**config.mk**
```make
export PLATFORM = ihp-sg13g2
export DESIGN_NAME = seq_divider_flat
export DESIGN_NICKNAME = d
export VERILOG_FILES = /design/src/rtl/drum_pkg.sv /design/src/rtl/seq_divider_if.sv /design/src/rtl/div_step.sv /design/src/rtl/seq_divider.sv /design/src/flat_wrapper.sv
export SDC_FILE = /design/constraint.sdc
export NUM_CORES = 1
export LEC_CHECK = 0
export BUFFER_PORTS_ARGS = -buffer_cell sg13g2_buf_2
export CAP_MARGIN = 5
export CORE_MARGIN = 20
export CORE_UTILIZATION = 50
export DETAILED_ROUTE_END_ITERATION = 8
export PLACE_DENSITY = 0.7
export REMOVE_ABC_BUFFERS = 1
export SLEW_MARGIN = 0
export SYNTH_ARGS = -nofsm -noshare
export SYNTH_HDL_FRONTEND = slang
export SYNTH_SLANG_ARGS = --single-unit
export TNS_END_PERCENT = 5
```
**constraint.sdc**
```tcl
create_clock -name clk -period 1.63 [get_ports clk]
set_input_delay 0.163 -clock clk [delete_from_list [all_inputs] [get_ports clk]]
set_output_delay 0.163 -clock clk [all_outputs]
set_load 0.01 [all_outputs]
```
**src/rtl/drum_pkg.sv**
```systemverilog
// drum_pkg: shared types and sizing helpers for the DRUM multiply/divide datapaths
package drum_pkg;

    typedef enum logic [1:0] {
        IDLE,
        RUN,
        DONE
    } div_state_t;

    function automatic int cnt_w(input int n);
        return (n < 2) ? 1 : $clog2(n);
    endfunction

endpackage

```
**src/rtl/seq_divider_if.sv**
```systemverilog
// seq_divider_if: start/busy/done handshake and operand/result bundle of the divider
interface seq_divider_if #(
    parameter int N = 8,
    parameter int M = 4
);
    logic         start;
    logic [N-1:0] dividend;
    logic [M-1:0] divisor;
    logic         busy;
    logic         done;
    logic         dbz;
    logic [N-1:0] quotient;
    logic [M-1:0] remainder;

    modport master (
        output start, dividend, divisor,
        input  busy, done, dbz, quotient, remainder
    );

    modport slave (
        input  start, dividend, divisor,
        output busy, done, dbz, quotient, remainder
    );
endinterface

```
**src/rtl/div_step.sv**
```systemverilog
// div_step: one restoring-division iteration (shift in a bit, trial subtract, restore on borrow)
module div_step #(
    parameter int M = 4
) (
    input  logic [M:0]   rem_i,
    input  logic         bit_i,
    input  logic [M-1:0] dvs_i,
    output logic [M:0]   rem_o,
    output logic         q_o
);
    logic [M+1:0] sh;
    logic [M+1:0] diff;

    // partial remainder stays below the divisor, so the extra top bit of diff is a clean borrow
    always_comb begin
        sh    = {rem_i, bit_i};
        diff  = sh - {2'b00, dvs_i};
        q_o   = ~diff[M+1];
        rem_o = q_o ? diff[M:0] : sh[M:0];
    end
endmodule

```
**src/rtl/seq_divider.sv**
```systemverilog
// seq_divider: iterative unsigned restoring divider, one quotient bit per clock
module seq_divider
    import drum_pkg::*;
#(
    parameter int N = 8,
    parameter int M = 4
) (
    input  logic            clk,
    input  logic            rst,
    seq_divider_if.slave    bus
);
    localparam int CW = cnt_w(N);

    div_state_t   state_q, state_d;
    logic [CW-1:0] cnt_q, cnt_d;
    logic [M-1:0] dvs_q, dvs_d;
    logic [N-1:0] sh_q, sh_d;
    logic [M:0]   rem_q, rem_d;
    logic [N-1:0] quo_q, quo_d;
    logic [M-1:0] remo_q, remo_d;
    logic         dbz_q, dbz_d;
    logic [M:0]   rem_n;
    logic         qb;

    div_step #(.M(M)) u_step (
        .rem_i (rem_q),
        .bit_i (sh_q[N-1]),
        .dvs_i (dvs_q),
        .rem_o (rem_n),
        .q_o   (qb)
    );

    // sh_q shifts dividend bits out of the top while quotient bits enter at the bottom
    always_comb begin
        state_d = state_q;
        cnt_d   = cnt_q;
        dvs_d   = dvs_q;
        sh_d    = sh_q;
        rem_d   = rem_q;
        quo_d   = quo_q;
        remo_d  = remo_q;
        dbz_d   = dbz_q;
        if (state_q != RUN && bus.start) begin
            dvs_d = bus.divisor;
            sh_d  = bus.dividend;
            rem_d = '0;
            cnt_d = CW'(N - 1);
            dbz_d = 1'b0;
            if (bus.divisor == '0) begin
                state_d = DONE;
                quo_d   = '1;
                remo_d  = bus.dividend[M-1:0];
                dbz_d   = 1'b1;
            end else begin
                state_d = RUN;
            end
        end else if (state_q == RUN) begin
            sh_d  = {sh_q[N-2:0], qb};
            rem_d = rem_n;
            cnt_d = cnt_q - 1'b1;
            if (cnt_q == '0) begin
                state_d = DONE;
                quo_d   = {sh_q[N-2:0], qb};
                remo_d  = rem_n[M-1:0];
            end
        end else begin
            state_d = IDLE;
        end
    end

    // state and datapath registers; reset discards any in-flight operation
    always_ff @(posedge clk) begin
        if (rst) begin
            state_q <= IDLE;
            cnt_q   <= '0;
            dvs_q   <= '0;
            sh_q    <= '0;
            rem_q   <= '0;
            quo_q   <= '0;
            remo_q  <= '0;
            dbz_q   <= 1'b0;
        end else begin
            state_q <= state_d;
            cnt_q   <= cnt_d;
            dvs_q   <= dvs_d;
            sh_q    <= sh_d;
            rem_q   <= rem_d;
            quo_q   <= quo_d;
            remo_q  <= remo_d;
            dbz_q   <= dbz_d;
        end
    end

    assign bus.busy      = (state_q == RUN);
    assign bus.done      = (state_q == DONE);
    assign bus.dbz       = dbz_q;
    assign bus.quotient  = quo_q;
    assign bus.remainder = remo_q;
endmodule

```
**src/flat_wrapper.sv**
```systemverilog
// flat-port wrapper written by rule: the top's interface ports become plain ports
module seq_divider_flat import drum_pkg::*;
#(
    parameter int N = 8,
    parameter int M = 4
)
  (clk, rst, bus_start, bus_dividend, bus_divisor, bus_busy, bus_done, bus_dbz, bus_quotient, bus_remainder);
  seq_divider_if #(.N(N), .M(M)) bus_i ();
  input  logic clk;
  input  logic rst;
  input wire logic [$bits(bus_i.start)-1:0] bus_start;
  input wire logic [$bits(bus_i.dividend)-1:0] bus_dividend;
  input wire logic [$bits(bus_i.divisor)-1:0] bus_divisor;
  output wire logic [$bits(bus_i.busy)-1:0] bus_busy;
  output wire logic [$bits(bus_i.done)-1:0] bus_done;
  output wire logic [$bits(bus_i.dbz)-1:0] bus_dbz;
  output wire logic [$bits(bus_i.quotient)-1:0] bus_quotient;
  output wire logic [$bits(bus_i.remainder)-1:0] bus_remainder;
  assign bus_i.start = bus_start;
  assign bus_i.dividend = bus_dividend;
  assign bus_i.divisor = bus_divisor;
  assign bus_busy = bus_i.busy;
  assign bus_done = bus_i.done;
  assign bus_dbz = bus_i.dbz;
  assign bus_quotient = bus_i.quotient;
  assign bus_remainder = bus_i.remainder;
  seq_divider #(.N(N), .M(M)) u_core (.clk(clk), .rst(rst), .bus(bus_i));
endmodule
```
* Yosys cells after proc, flatten, opt, wreduce, memory -nomap -nowiden *
Index checks and enable logic that the tools add are counted.

cells by class
  equality and inequality tests = 5
  reduce and logical (&&, ||, !) cells = 7
  shift operators = 0
  add/subtract/negate cells = 2
  magnitude comparators = 0
  div/mod/pow operators = 0
  $mul = 0
  muxes and demuxes = 18
  bitwise gates (word level) = 1

operator list
  kind                 number
  $mux 8               6
  $mux 4               4
  $mux 2               4
  $mux 3               2
  $sub 6x4->6          1
  $mux 5               1
  $logic_not 4->1      1
  $reduce_bool 2->1    2
  $logic_not 3->1      1
  $ne 3x1->1 const B   1
  $reduce_and 3->1     1
  $sub 3x1->3 const B  1
  $eq 2x1->1 const B   1
  $eq 2x2->1 const B   1
  $ne 2x1->1 const B   1
  $ne 2x2->1 const B   1
  $reduce_or 2->1      1
  $logic_and 1x1->1    1
  $mux 1               1
  $not 1->1            1

storage, ports and cells
  ROM bits = 0
  RAM bits = 0
  output and inout bits = 15
  memories kept = 0
  word-level logic and storage cells = 41
  bits in latches = 0
  register bits after elaboration = 35

* Logic depth before layout (Yosys ltp) *
Gate-level depths: netlist of run 1.

  depth in word-level cells = 5
  depth in mapped cells = 7
  depth with buffers taken out = 7

* Modules after synthesis *
A second synthesis of run 1 with hierarchy kept.

unflattened totals
  cell total of the unflattened synthesis = 210
  area total of the unflattened synthesis = 3423.7 µm²

modules (own cells, without submodules)
  module       seq. area each (µm²)  instances  cells an instance  area an instance (µm²)
  seq_divider  1714.6                1          175                3042.7
  div_step     0.0                   1          35                 380.9

* Worst setup path before layout of run 1 *
OpenSTA, ideal clock, no wires.

  path type = reg2reg
  start = register u_core.sh_q[7]
  end = register u_core.rem_q[0]
  required time = 1508 ps
  library setup time = 122 ps
  clock period less this slack = 1318 ps
  arrival = 1196 ps
  cell stages (with the launch flop) = 7
  buffers on the path = 0
  setup slack = 312 ps
  cell sequence = dfrbpq_1 nand2b_2 a221oi_1 a221oi_1 xor2_1 and4_1 nor3_2

between the ends
  cells in the longest elaborated chain, start to end = 2

RTL lines
  item                    RTL line           text
  start, declared         seq_divider.sv:17  logic [N-1:0] sh_q, sh_d;
  start signal, assigned  seq_divider.sv:77  sh_q <= '0;
  start signal, assigned  seq_divider.sv:86  sh_q <= sh_d;
  $sub 6x4->6             div_step.sv:17     diff = sh - {2'b00, dvs_i};
  $mux 5 *                div_step.sv:19     rem_o = q_o ? diff[M:0] : sh[M:0];
  end signal, assigned    seq_divider.sv:87  rem_q <= rem_d;
  end, declared           seq_divider.sv:18  logic [M:0] rem_q, rem_d;

Mark *: on every way between the ends. The rest lies on a longest branch, timed or not.
A chain may end at the register's enable or synchronous reset.

* Worst setup path in the final report of run 1 *
  start = register u_core.sh_q[7]
  end = register u_core.rem_q[2]

between the ends
  cells in the longest elaborated chain, start to end = 2

RTL lines
  item         RTL line
  $sub 6x4->6  div_step.sv:17
  $mux 5       div_step.sv:19

Every way passes these cells.

==> flow_summary.yaml, run 1 <==
layout:
  diodes: 0
  drive_gt1_frac: 0.147
  nNetsFinal: 324
  utilization: 0.641
  area_growth_pct: 21.7
  fillers: 372
cts:
  insertion_delay_ns: 0.23
  clockRootBuffer: "buf_4"
  post_cts_resized: 0
  cts_tree: "done"
  cts.sinks: 35
  cts.clk_slew.worst_paths_ns: 0.04
  cts_setup_buffers: 0
  cts_inserted_buffers: 9
  cts_htree_levels: 3
  holdBufCountCts: 0
  clk_path_buf_depth: 2
worst_setup_path:
  endpoint_kind: "flop"
  worst_setup_path_start_kind: "flop"
  worstSetupPathType: "reg -> reg"
  cp_max_fo: 8
  crit_arrival_ns: 1.56
  crit_required_ns: 1.74
floorplan:
  dieArea_um2: 15200
  rows: 21
  floorplan.initialDensity: 0.527
  pin_count: 30
  die_w_um: 123
  core_um2: 6590
  fp.dieH_um: 123
  nWellTaps: 0
outcome:
  status: "finished clean"
job:
  maxCapViolCount: 0
timing:
  fin_crit_sh: 0.889
  slew_viol_final: 0
  slew_headroom: 0.888
  whs_ns: 0.118
  rsz0062_at_grt: "no"
  setup_viol: 0
  tightest_slew_ns: 0.282
  fin_skew_ns: 0.00433
  period_needed_ns: 1.45
  drv_fanout: 0
  clock.fmax_mhz: 690
  hold_viol: 0
pwr:
  power_density_nw_per_um2: 468
  power_w: 0.00198
  p_leak_nw: 160
  vdd_drop_max_uv: 3760
synthesis:
  ys_seq_elements: 35
  synth-warning-count: 1
  yosysTopAreaCellShare: 0.494
  synth_cells: 223
  synthTopCellsByArea: "dfrbpq_1, nor2_1, a21oi_1, nor3_1, nand2_1"
  syn_area_um2: 3470
  synth_cell_types: 28
  syn_area_per_cell_um2: 15.6
  yosysTopAreaCell: "dfrbpq_1"
  yosysSeqAreaShare: 0.494
drt:
  wl_metal4_um: 52
  drt-total-wl_um: 6460
  firstDrtPassIters: 4
  metal3_length_um: 2960
  avgViaCountPerCell: 5.32
  wl_metal2_um: 3450
  routedWlPerCell_um: 20.7
  antenna_left: 0
  dr_total_vias: 1660
  drc: 0
  first_iter_violations: 61
grt:
  grt_use_total: 0.0605
  grt_pass1_wl_um: 10300
  grt_max_degree: 9
  grt_pass1_vias: 1729
  grt_overflow: 0
  antenna_found_initial: 0
place:
  dp_hpwl_um: 5100
  port_buffers: 29
  gp_congestion: 0.523
hold_path:
  hp-class: "in -> reg"
-- final cells by class --
| class | count | area, um^2 | share of cell area |
|---|---|---|---|
| Sequential cell | 35 | 1710 | 0.406 |
| Multi-Input combinational cell | 167 | 1620 | 0.383 |
| Timing Repair Buffer | 51 | 423 | 0.100 |
| Tie cell | 35 | 254 | 0.0601 |
| Clock buffer | 9 | 131 | 0.0309 |
| Inverter | 10 | 59.9 | 0.0142 |
| Clock inverter | 5 | 27.2 | 0.00644 |
-- state kept, by name, indices dropped and copies added, names as in the netlist --
register              cells
u_core.bus.quotient       8
u_core.sh_q               8
u_core.rem_q              5
u_core.bus.remainder      4
u_core.dvs_q              4
u_core.cnt_q              3
u_core.state_q            2
u_core.bus.dbz            1
-- metrics by stage --
stage          instances  area (um^2)  setup WS, ns  TNS, ns
2_1_floorplan        247         3650        -0.113   -0.159
3_3_place_gp         298         4070         0.234        0
3_5_place_dp         298         4070         0.198        0
4_1_cts              312         4230         0.187        0
5_1_grt              312         4230        0.0473        0
6_report             312         4230         0.181        0
-- path summary, 6_finish.rpt --
kind | end | depth (start not counted) | startpoint | slack [ns]
worst max-delay path | u_core.rem_q[2] | 7 | u_core.sh_q[7] | 0.18
worst min-delay path | u_core.dvs_q[0] | 3 | bus_divisor[0] | 0.12
worst max register to register | u_core.rem_q[2] | 7 | u_core.sh_q[7] | 0.18
worst min register to register | u_core.rem_q[4] | 2 | u_core.rem_q[4] | 0.30
-- kinds of logic (layout without fill, tap and decap cells) --
group / after synthesis / in the layout / share of synthesized area
muxes: 8 / 8 / 0.0428
AOI/OAI and AO/OA: 40 / 40 / 0.114
xor gates and xnor gates: 6 / 6 / 0.0251
and+or+nand+nor: 113 / 113 / 0.284
buffers and inverters: 20 / 75 / 0.0387
other: 1 / 35 / 0.00209
DFF: 35 / 35 / 0.494
-- power by group --
group	internal [W]	switching (W)	total, W
combinational	0.000118	0.000160	0.000278
sequential	0.00125	0.0000334	0.00128
clock	0.000211	0.000203	0.000414
total	0.00158	0.000396	0.00198
-- synth_stat cells (all sizes together) --
master,n
and2,2
nand2,15
nand2b,9
a221oi,4
nor3,26
a21o,3
buf,10
nand3,4
nor4,3
dfrbpq,35
xor2,2
nor2,39
inv,10
tiehi,1
mux2,8
nor2b,7
and4,3
nand3b,2
o21ai,8
xnor2,4
a21oi,25
or2,3
-- per-layer routing --
layer / up-vias / part of all wire / global-route usage
Metal1: 928 / - / -
Metal2: 716 / 0.53 / 0.147
Metal3: 16 / 0.46 / 0.100
Metal4: 0 / 0.0080 / 0
Metal5: - / 0 / 0
-- cell usage in the layout, fill, tap and decap left out, types with 6 or more instances in the layout --
| cell type | Yosys | routed |
|---|---|---|
| a21oi_1 | 25 | 25 |
| buf_1 | 9 | 22 |
| buf_2 | 1 | 29 |
| buf_4 | 0 | 9 |
| dfrbpq_1 | 35 | 35 |
| inv_1 | 9 | 14 |
| mux2_1 | 6 | 6 |
| nand2_1 | 15 | 15 |
| nand2b_1 | 8 | 8 |
| nor2_1 | 39 | 39 |
| nor2b_1 | 7 | 7 |
| nor3_1 | 23 | 23 |
| o21ai_1 | 8 | 8 |
| tiehi | 1 | 35 |
-- worst max-delay path, cell delays in order, from the launching register on --
cell      delay [ns]
dfrbpq_1        0.21
nand2b_2        0.14
a221oi_1        0.26
a221oi_1        0.22
xor2_1          0.10
buf_1           0.17
and4_1          0.20
nor3_2          0.03
No activity file was read; power rests on OpenSTA's default activity.
==> run 2: changes to the inputs <==
--- a/config.mk
+++ b/config.mk
@@ -5,6 +5,7 @@
 export SDC_FILE = /design/constraint.sdc
 export NUM_CORES = 1
 export LEC_CHECK = 0
+export ABC_AREA = 1
 export BUFFER_PORTS_ARGS = -buffer_cell sg13g2_buf_2
 export CAP_MARGIN = 5
 export CORE_MARGIN = 20
==> flow_summary.yaml, run 2 <==
outcome:
  status: "finished clean"
grt:
  grt_use_total: 0.0598
  antenna_found_initial: 0
  grt_pass1_vias: 1537
  grt_pass1_wl_um: 9260
  grt_overflow: 0
  grt_max_degree: 9
worst_setup_path:
  crit_path_cell_trace: "nor2_2 > o21ai_1 > nand2_1 > nand2_2 > nand2_2 > nand3_1 > nand2_1 > nand2_2 > buf_1 > nand2_1 > o21ai_1 > nand2b_1 > a21oi_2"
  cp-startpoint: "u_core.sh_q[7]"
  endpoint_kind: "flop"
  cp_max_fo: 8
  slowest_stage: "dfrbpq_1"
  crit_required_ns: 1.74
  timing.rr.start: "u_core.sh_q[7]"
  slowest_delay_ns: 0.22
  worst_setup_path_start_kind: "flop"
  worstSetupPathType: "reg -> reg"
  crit_arrival_ns: 1.50
floorplan:
  rows: 20
  fp.dieH_um: 120
  core_um2: 6020
  nWellTaps: 0
  pin_count: 30
  floorplan.initialDensity: 0.530
  dieArea_um2: 14400
  die_w_um: 120
drt:
  drc: 0
  drt-total-wl_um: 5710
  dr_total_vias: 1475
  firstDrtPassIters: 4
  avgViaCountPerCell: 5.23
  antenna_left: 0
  routedWlPerCell_um: 20.3
  first_iter_violations: 46
synthesis:
  synth_cell_types: 27
  ys_seq_elements: 35
  syn_area_um2: 3190
  yosysTopAreaCellShare: 0.537
  ys.flop_type: "dfrbpq_1"
  synthTopCellsByCount: "dfrbpq_1, o21ai_1, a21oi_1"
  synth-warning-count: 1
  synthTopCellsByArea: "dfrbpq_1, o21ai_1, a21oi_1, nand2_1, nor2_1"
  syn_area_per_cell_um2: 15.9
  yosysSeqAreaShare: 0.537
  yosysTopAreaCell: "dfrbpq_1"
  synth.most_common_cell: "dfrbpq_1"
  synth_cells: 201
place:
  dpl-instance-area_um2: 3710
  port_buffers: 29
  dp_hpwl_um: 4510
  gp_congestion: 0.501
layout:
  area_growth_pct: 21.1
  nNetsFinal: 294
  diodes: 0
  design_area_um2: 3870
  drive_gt1_frac: 0.199
  final_cell_mix: "dfrbpq_1, tiehi, o21ai_1, buf_2, a21oi_1"
timing:
  slew_viol_final: 0
  rsz0062_at_grt: "no"
  drv_fanout: 0
  fin_crit_sh: 0.858
  fin_skew_ns: 0.00580
  period_needed_ns: 1.40
  clock.fmax_mhz: 715
  fin_tns_setup_ns: 0
  slew_headroom: 0.902
  tightest_slew_ns: 0.245
  hold_viol: 0
  setup_viol: 0
cts:
  clockRootBuffer: "buf_4"
  clk_path_buf_depth: 2
  cts_tree: "done"
  cts_setup_buffers: 0
  cts_htree_levels: 3
  insertion_delay_ns: 0.22
  holdBufCountCts: 0
  post_cts_resized: 0
  cts_inserted_buffers: 9
  cts.clk_slew.worst_paths_ns: 0.04
  cts.sinks: 35
pwr:
  power.share.clock: 0.209
  intPower_w: 0.00159
  vdd_drop_max_uv: 9380
  power_w: 0.00201
  seqPwrFrac: 0.641
  pwr-share-comb: 0.150
  p_leak_nw: 149
  power_density_nw_per_um2: 520
  switching_share: 0.211
  p_sw_w: 0.000423
hold_path:
  min_from: "rst"
  hp-class: "in -> reg"
job:
  maxCapViolCount: 0
run 2: path summary, 6_finish.rpt:
kind	end	slack [ns]	cells past startpoint
max	u_core.bus.remainder[1]	0.23	13
min	u_core.state_q[0]	0.11	2
max reg2reg	u_core.bus.remainder[1]	0.23	13
min reg2reg	u_core.cnt_q[1]	0.29	1
run 2: layout make-up:
class	instances	area (um^2)
flip-flops and latches	35	1710
clock buffers	9	131
multi-input cells	136	1270
fillers	333	2160
inverters	21	122
repair buffers	41	352
tie cells	35	254
clock inverters	5	27.2
run 2: logic make-up (layout without fill, tap and decap cells):
family	Yosys count	in the layout	share of synthesized area
buffers and inverters	29	76	0.0642
and+or+nand+nor	65	65	0.172
other	1	35	0.00227
AOI/OAI and AO/OA	66	66	0.202
DFF	35	35	0.537
xor gates and xnor gates	5	5	0.0227
run 2: metrics by stage:
stage               instances  hold slack, ns  utilization  setup slack (ns)
finish                    282           0.108        0.642             0.231
global route              282          0.0941        0.642            0.0728
CTS                       282          0.0966        0.642             0.239
detailed placement        268           0.284        0.616             0.250
global placement          268           0.284        0.616             0.241
floorplan                 227           0.213            -             0.195
run 2: worst max-delay path, delay by kind of cell (launching register included):
kind	cells	cell delay (ns)
buf+inv	1	0.16
compound gates	3	0.29
simple gates	9	0.62
flops	1	0.22
run 2: metal layers:
metal | routed length (um) | global-route usage | vias to the layer above
Metal5 | 0 | 0 | -
Metal4 | 89 | 0 | 0
Metal3 | 2700 | 0.101 | 15
Metal2 | 2920 | 0.143 | 636
Metal1 | - | - | 824
run 2: power groups by stage:
stage                     sequential (W)  clock, W  combinational (W)
after detailed placement         0.00130         0           0.000300
after CTS                        0.00129  0.000435           0.000302
after global placement           0.00130         0           0.000297
final                            0.00129  0.000420           0.000301
after floorplan                  0.00130         0           0.000196
after global routing             0.00129  0.000464           0.000341
